[src/rtl/bram_pkg.sv]
// Shared definitions for the BRAM port controller: default geometry, FSM
// state encoding and the byte-lane merge used by read-modify-write.
package bram_pkg;

    localparam int ADDR_W_DEF = 8;
    localparam int DATA_W_DEF = 32;
    // Widest word byte_merge handles; callers zero-extend narrower words.
    localparam int MERGE_W    = 256;

    typedef enum logic [1:0] {
        IDLE   = 2'd0,
        RD     = 2'd1,
        RMW_WR = 2'd2,
        RESP   = 2'd3
    } state_t;

    function automatic logic [MERGE_W-1:0] byte_merge(
        input logic [MERGE_W-1:0]   old_word,
        input logic [MERGE_W-1:0]   new_word,
        input logic [MERGE_W/8-1:0] be
    );
        logic [MERGE_W-1:0] res;
        res = old_word;
        for (int i = 0; i < MERGE_W/8; i++) begin
            if (be[i]) res[8*i +: 8] = new_word[8*i +: 8];
        end
        return res;
    endfunction

endpackage

[src/rtl/bram_port_ctrl.sv]
// Request/response master for a negedge-clocked single-port BRAM; partial
// writes are performed as read-modify-write since the RAM has no byte enables.
module bram_port_ctrl
    import bram_pkg::*;
#(
    parameter int ADDR_W = ADDR_W_DEF,
    parameter int DATA_W = DATA_W_DEF,
    parameter int BE_W   = DATA_W/8
) (
    input  logic              clk,
    input  logic              rst,
    input  logic              req_valid,
    output logic              req_ready,
    input  logic              req_we,
    input  logic [BE_W-1:0]   req_be,
    input  logic [ADDR_W-1:0] req_addr,
    input  logic [DATA_W-1:0] req_wdata,
    output logic              resp_valid,
    input  logic              resp_ready,
    output logic [DATA_W-1:0] resp_rdata,
    output logic              mem_w_en,
    output logic              mem_r_en,
    output logic [ADDR_W-1:0] mem_addr,
    output logic [DATA_W-1:0] mem_data_in,
    input  logic [DATA_W-1:0] mem_data_o
);

    state_t              state;
    logic                lat_we;
    logic [BE_W-1:0]     lat_be;
    logic [DATA_W-1:0]   lat_wdata;

    logic [MERGE_W-1:0]         merge_old;
    logic [MERGE_W-1:0]         merge_new;
    logic [MERGE_W/8-1:0]       merge_be;
    logic [MERGE_W-1:0]         merge_full;
    logic [DATA_W-1:0]          merged;
    logic [MERGE_W-DATA_W-1:0]  merge_hi_unused;

    always_comb begin
        merge_old                = '0;
        merge_new                = '0;
        merge_be                 = '0;
        merge_old[DATA_W-1:0]    = mem_data_o;
        merge_new[DATA_W-1:0]    = lat_wdata;
        merge_be[BE_W-1:0]       = lat_be;
        merge_full               = byte_merge(merge_old, merge_new, merge_be);
        merged                   = merge_full[DATA_W-1:0];
        merge_hi_unused          = merge_full[MERGE_W-1:DATA_W];
    end

    always_ff @(posedge clk or posedge rst) begin
        if (rst) begin
            state       <= IDLE;
            req_ready   <= 1'b0;
            resp_valid  <= 1'b0;
            resp_rdata  <= '0;
            mem_w_en    <= 1'b0;
            mem_r_en    <= 1'b0;
            mem_addr    <= '0;
            mem_data_in <= '0;
            lat_we      <= 1'b0;
            lat_be      <= '0;
            lat_wdata   <= '0;
        end else begin
            // Enables are single-cycle pulses unless re-armed below.
            mem_w_en <= 1'b0;
            mem_r_en <= 1'b0;
            case (state)
                IDLE: begin
                    req_ready <= 1'b1;
                    if (req_valid && req_ready) begin
                        req_ready <= 1'b0;
                        lat_we    <= req_we;
                        lat_be    <= req_be;
                        lat_wdata <= req_wdata;
                        mem_addr  <= req_addr;
                        if (req_we && (req_be == {BE_W{1'b1}})) begin
                            mem_w_en    <= 1'b1;
                            mem_data_in <= req_wdata;
                            resp_rdata  <= req_wdata;
                            state       <= RESP;
                        end else begin
                            mem_r_en <= 1'b1;
                            state    <= RD;
                        end
                    end
                end
                RD: begin
                    if (lat_we && (lat_be != '0)) begin
                        mem_w_en    <= 1'b1;
                        mem_data_in <= merged;
                        resp_rdata  <= merged;
                        state       <= RMW_WR;
                    end else begin
                        resp_rdata <= mem_data_o;
                        resp_valid <= 1'b1;
                        state      <= RESP;
                    end
                end
                RMW_WR: begin
                    resp_valid <= 1'b1;
                    state      <= RESP;
                end
                RESP: begin
                    // A full write enters here straight from IDLE; its response
                    // is raised one cycle later, after the BRAM write has landed.
                    if (!resp_valid) begin
                        resp_valid <= 1'b1;
                    end else if (resp_ready) begin
                        resp_valid <= 1'b0;
                        req_ready  <= 1'b1;
                        state      <= IDLE;
                    end
                end
                default: state <= IDLE;
            endcase
        end
    end

endmodule

[config.mk]
export PLATFORM = ihp-sg13g2
export DESIGN_NAME = bram_port_ctrl
export DESIGN_NICKNAME = d
export VERILOG_FILES = /design/src/rtl/bram_pkg.sv /design/src/rtl/bram_port_ctrl.sv
export SDC_FILE = /design/constraint.sdc
export NUM_CORES = 1
export LEC_CHECK = 0
export ABC_AREA = 1
export BUFFER_PORTS_ARGS = -buffer_cell sg13g2_buf_2
export CAP_MARGIN = 20
export CORE_MARGIN = 18
export CORE_UTILIZATION = 50
export DETAILED_ROUTE_END_ITERATION = 8
export HOLD_SLACK_MARGIN = 0.05
export PLACE_DENSITY = 0.78
export SKIP_LAST_GASP = 1
export SLEW_MARGIN = 0
export SYNTH_ARGS = -nofsm -noshare
export SYNTH_HDL_FRONTEND = slang
export SYNTH_SLANG_ARGS = --single-unit
[constraint.sdc]
create_clock -name clk -period 3.7 [get_ports clk]
set_input_delay 0.555 -clock clk [delete_from_list [all_inputs] [get_ports clk]]
set_output_delay 0.555 -clock clk [all_outputs]
set_load 0.005 [all_outputs]
==> results of run 1 <==
how the worst min path moves through the flow:
stage,from,end
floorplan,lat_wdata[10],lat_wdata[10]
global route,mem_data_in[15],mem_data_in[15]
global placement,lat_wdata[23],lat_wdata[23]
CTS,mem_data_in[22],mem_data_in[22]
detailed placement,mem_data_in[22],mem_data_in[22]
finish,mem_data_in[23],mem_data_in[23]
synth_stat cells:
library cell  count  area share [%]
dfrbpq_1        115              49
inv_2             1           0.063
nand2_1         236              15
buf_2            14             1.1
nand2_2          65             6.2
a21oi_2           1            0.13
nand3b_1          1            0.11
nand2b_1          3            0.24
a21o_1            1            0.11
buf_8            15             3.1
nor2_2            3            0.29
mux2_1            9             1.4
a21oi_1          38             3.0
o21ai_1          34             2.7
nor2_1           40             2.5
inv_1           105             5.0
nor2b_1           2            0.16
nand3_1          96             7.6
buf_4            12             1.5
buf_1             7            0.44
registers in the layout, summed over array words and instances, names as in the netlist, 2 cells and up:
signal,cells
resp_rdata,32
mem_data_in,32
lat_be,4
state,2
mem_addr,8
lat_wdata,32
stage by stage:
step           util [%]  power (W)  worst slack [ns]  std cells  instance area [um2]
2_1_floorplan         -    0.00402             0.965        798                11400
3_3_place_gp       57.6    0.00448              1.72        995                12800
3_5_place_dp       57.6    0.00452              1.67        995                12800
4_1_cts            64.6    0.00633              2.01       1057                14400
5_1_grt            64.6    0.00668              1.86       1057                14400
6_report           64.6    0.00631              2.00       1057                14400
logic make-up (layout without fill, tap and decap cells):
group | Yosys count | in the layout | synth area share [%]
DFF | 115 | 115 | 49.3
AOI/OAI and AO/OA | 74 | 74 | 5.95
and+or+nand+nor | 446 | 446 | 32.1
muxes | 9 | 9 | 1.43
buffers and inverters | 154 | 413 | 11.2
worst register-to-register path, delay by kind of cell (launching register included):
kind / cells / stage delay, ns
buffers and inverters: 5 / 0.82
AO/OA/AOI/OAI: 1 / 0.13
AND/OR/NAND/NOR: 5 / 0.38
flip-flops: 1 / 0.24
metal layers:
layer | share of wire (%) | vias to the layer above | global-route usage [%]
Metal1 | - | 3072 | -
Metal2 | 51 | 2513 | 22.3
Metal3 | 46 | 126 | 15.3
Metal4 | 2.9 | 2 | 0
Metal5 | 0.054 | - | 0
final cells by class:
cell class              instances  share of cell area [%]
multi-input cells             529                    31.4
repair buffers                245                    14.3
clock inverters                13                   0.493
inverters                     106                    4.03
clock buffers                  49                    10.5
flip-flops and latches        115                    39.2
power by group:
| group | switching [W] | internal (W) |
|---|---|---|
| Clock | 0.000498 | 0.00129 |
| Combinational | 0.00108 | 0.000738 |
| Sequential | 0.000214 | 0.00249 |
==> metrics.cfg, run 1 <==
[power_and_ir_drop]
power_density_nw_per_um2 = 439
vdd_drop_max_uv = 12900
power.leakage_nw = 593

[cells_and_area]
antennaDiodeCount = 0
multi_input_area_um2 = 4520
layout-drive-gt1-share_pct = 26.0
layout_common_cells = 236 x nand2_1, 156 x buf_2, 118 x inv_1
final_common_cell = nand2_1
fin_nets = 1127
n_fill_cell = 1143
regArea_um2 = 5630
area_growth_pct = 25.6

[clock_tree]
cts_resized = 0
clk_latency_ns = 0.36
cts_buffer_depth = 3
cts_hold_buf = 0
cts_buffers = 49
cts_root_buf = buf_8
postCtsSetupBuffers = 0
clk_pin_slew_ns = 0.02
cts_tree = built
cts_sinks = 115
cts_htree_levels = 5

[timing]
holdWs_ns = 0.284
drv_fanout = 1
setup-violations-final = 0
fmax_mhz = 589
maxSlewViolCount = 0
rsz0062_at_grt = false
fin_skew_ns = 0.00970
worst_slew_pin_slew_ns = 0.246
min_period_over_period_pct = 45.9
setup_tns_ns = 0
maxSlewHeadroom_pct = 90.2
hold_viol = 0
layout_min_cycle_time_ns = 1.70

[worst_setup_path]
critPathMaxFanout = 8
worstPathArrival_ns = 1.94
endpoint = resp_rdata[19]
worstPathCellList = nor2_2 -> nand2_2 -> nand2b_1 -> a21oi_2 -> buf_1 -> buf_1 -> buf_1 -> buf_1 -> buf_1 -> nand3_1 -> nand2_1
required_ns = 3.94
reg2reg_depth = 11
critPathLaunchType = flop
reg2reg_to = resp_rdata[19]
path_common_cell = buf_1
cpPeakStageDelay_ns = 0.24
path_buf_inv = 5
timing.rr.start = state[0]
crit_cells = 11
critPathKind = flop to flop
cp-end-kind = flop
critPathLaunch = state[0]
rrSetupSlack_ns = 2.00
cpMaxStageDelayCell = dfrbpq_1
cp_top_family = buffers and inverters

[global_route]
grt_pass1_wl_um = 37700
grt_overflow_total = 0
antenna_found_initial = 0
grt_pass1_vias = 5869
grt.total_usage_pct = 9.19
grt_max_degree = 17

[logic_synthesis]
synth_nets = 879
yosys_warnings = 1
avgSynthCellArea_um2 = 14.3
ys_types = 20
ys_seq_area_share_pct = 49.3
ys_ff_latch = 115
syn_area_um2 = 11400
syn_inst = 798

[drt]
vias = 5713
drt_iter0_drc = 235
drt-total-wl_um = 24000
ant_nets = 0
wl_metal3_um = 11000
vias_per_cell = 5.40
wl_per_cell_um = 22.7
metal4_length_um = 692
drcViolationCount = 0
metal2_length_um = 12300
firstDrtPassIters = 5

[floorplan]
die_area_um2 = 35100
initial_core_util_pct = 51.5
die_x_um = 187
row_count = 39
chipHeight_um = 187
n_tap_cell = 0
core-area_um2 = 22200
pin_count = 157

[placed_design]
dpl.hpwl_um = 18800
portBuffers = 156
gp_congestion = 0.548

[run_status]
status = finished, violations left
violations = fanout limit

[min_path]
holdPathStages = 2
hold_path.class = flop to flop

[flow_run]
maxCapViolCount = 0

No activity file was read; power rests on OpenSTA's default activity.
==> inputs of run 2 (changes only) <==
PLACE_DENSITY = 0.81   (was 0.78)
clock period = 1.4 ns   (was 3.7 ns; I/O delays follow)
==> run 2 against run 1 <==
  * The run still ends with fanout limit unresolved
  * Routed wire length up 9.7%
  * Sequential share of layout area fell by 2.1 points
  * Maximum frequency increased by 32%
  * Non-clock buffer count grew 51
  * Critical path type unchanged
  * Largest power group unchanged
==> metrics.cfg, run 2 (synthesized netlist as in run 1, its figures left out) <==
[clock_tree]
cts_buffer_depth = 3  ; unchanged
cts_root_buf = buf_8
clk_latency_ns = 0.37  ; about the same
cts_buffers = 49  ; unchanged
cts_tree = built
cts_htree_levels = 5  ; unchanged
cts_sinks = 115  ; unchanged
clk_pin_slew_ns = 0.02  ; about the same

[timing]
holdWs_ns = 0.0676  ; -0.216 ns
maxSlewViolCount = 0  ; unchanged
hold_viol = 0  ; unchanged
maxSlewHeadroom_pct = 90.6  ; +0.39 points
fmax_mhz = 775  ; +32%
layout_min_cycle_time_ns = 1.29  ; -0.407 ns
worst_slew_pin_slew_ns = 0.236  ; -0.00985 ns
drv_fanout = 1  ; unchanged
fin_skew_ns = 0.00970  ; +0.00000588 ns
rsz0062_at_grt = false
setup-violations-final = 0  ; unchanged
setup_tns_ns = 0  ; unchanged
min_period_over_period_pct = 92.1  ; +46 points

[floorplan]
die_area_um2 = 35100  ; unchanged
die_x_um = 187  ; unchanged
initial_core_util_pct = 51.5  ; unchanged
row_count = 39  ; unchanged
core-area_um2 = 22200  ; unchanged
chipHeight_um = 187  ; unchanged
n_tap_cell = 0  ; unchanged
pin_count = 157  ; unchanged

[placed_design]
place_area_um2 = 13100  ; +2.1%
dpl.hpwl_um = 19700  ; +4.8%
portBuffers = 156  ; unchanged
gp_congestion = 0.579  ; +5.6%

[global_route]
grt_pass1_wl_um = 41500  ; +10%
grt_overflow_total = 0  ; unchanged
grt.total_usage_pct = 10.1  ; +0.95 points
grt_pass1_vias = 6130  ; +4.4%
antenna_found_initial = 0  ; unchanged
grt_max_degree = 17  ; unchanged

[drt]
wl_per_cell_um = 23.8  ; +4.7%
vias = 5972  ; +4.5%
drt-total-wl_um = 26300  ; +9.7%
drcViolationCount = 0  ; unchanged
vias_per_cell = 5.39  ; -0.28%
ant_nets = 0  ; unchanged
top_layer_used = Metal4
wl_metal3_um = 11400  ; +3.6%
metal4_length_um = 832  ; +20%
firstDrtPassIters = 4  ; -1
drt_iter0_drc = 273  ; +16%
metal2_length_um = 14100  ; +15%

[worst_setup_path]
worstPathArrival_ns = 1.53  ; -0.41 ns
critPathKind = flop to flop
cp-end-kind = flop
critPathMaxFanout = 8  ; unchanged
required_ns = 1.64  ; -2.30 ns
critPathLaunchType = flop

[power_and_ir_drop]
vdd_drop_max_uv = 20800  ; +61%
power.leakage_nw = 570  ; -3.9%
power_density_nw_per_um2 = 1130  ; +160%

[cells_and_area]
layout-drive-gt1-share_pct = 27.6  ; +1.6 points
n_fill_cell = 1069  ; -6.5%
antennaDiodeCount = 0  ; unchanged
multi_input_area_um2 = 4520  ; about the same
regArea_um2 = 5630  ; unchanged
final_common_cell = nand2_1
reg_top3 = lat_wdata (32), mem_data_in (32), resp_rdata (32)
fin_nets = 1178  ; +4.5%
area_growth_pct = 32.6
layout_common_cells = 236 x nand2_1, 174 x buf_2, 117 x inv_1
fin_util_pct = 68.3  ; +3.6 points
final_cell_area_um2 = 15200  ; +5.6%

[flow_run]
maxCapViolCount = 0  ; unchanged

[min_path]
hold_path.class = input pin to flop

[run_status]
violations = fanout limit
status = finished, violations left

run 2: changes by cell type in the layout (fill, tap and decap cells not counted), sizes merged:
cell	delta
dlygate4sd3	+31
buf	+20
run 2: per-layer routing:
layer | vias up | global-route usage [%]
Metal4 | 0 | 0.290
Metal1 | 3170 | -
Metal2 | 2667 | 25.5
Metal5 | - | 0
Metal3 | 135 | 16.0
run 2: area by class of cell:
cell class | instances | area share (%)
Timing Repair Buffer | 296 | 18.8
Clock buffer | 49 | 9.92
Clock inverter | 13 | 0.467
Inverter | 106 | 3.85
Sequential cell | 115 | 37.1
Multi-Input combinational cell | 529 | 29.8
run 2: final timing paths:
check | slack (ns) | cells past startpoint | end | startpoint
max in group asynchronous | 0.86 | 4 | mem_data_in[28] | rst
max | 0.11 | 10 | resp_rdata[23] | state[0]
min | 0.07 | 3 | lat_wdata[25] | req_wdata[25]
min in group asynchronous | 0.21 | 3 | mem_data_in[9] | rst
max reg2reg | 0.11 | 10 | resp_rdata[23] | state[0]
min reg2reg | 0.28 | 2 | lat_wdata[3] | lat_wdata[3]
run 2: stage by stage:
| step | cells | worst slack (ns) | power (W) |
|---|---|---|---|
| after floorplan | 798 | 0.426 | 0.0106 |
| after global placement | 1014 | 0.0556 | 0.0121 |
| after detailed placement | 1014 | 0.0134 | 0.0122 |
| after CTS | 1104 | 0.00930 | 0.0171 |
| after global routing | 1108 | 0.00609 | 0.0181 |
| final | 1108 | 0.110 | 0.0171 |
run 2: power breakdown:
part	switching [W]	internal, W
Combinational	0.00300	0.00221
Sequential	0.000553	0.00659
Clock	0.00133	0.00341
Total	0.00488	0.0122
run 2: worst max-delay path, cell delays in order (launching register included):
cell	delay, ns
dfrbpq_1	0.24
inv_1	0.08
nor2_2	0.14
buf_2	0.18
buf_8	0.11
buf_1	0.10
nor2_1	0.04
a21oi_1	0.12
nand2_1	0.07
nand3_1	0.05
nand2_1	0.04
run 2: what timing repair did:
action | CTS | global route
endpoints found under the hold margin | 28 | 3
hold buffers | 28 | 3
setup buffers | 0 | 1
setup endpoints to repair | 0 | 56
resized for setup | 0 | 2
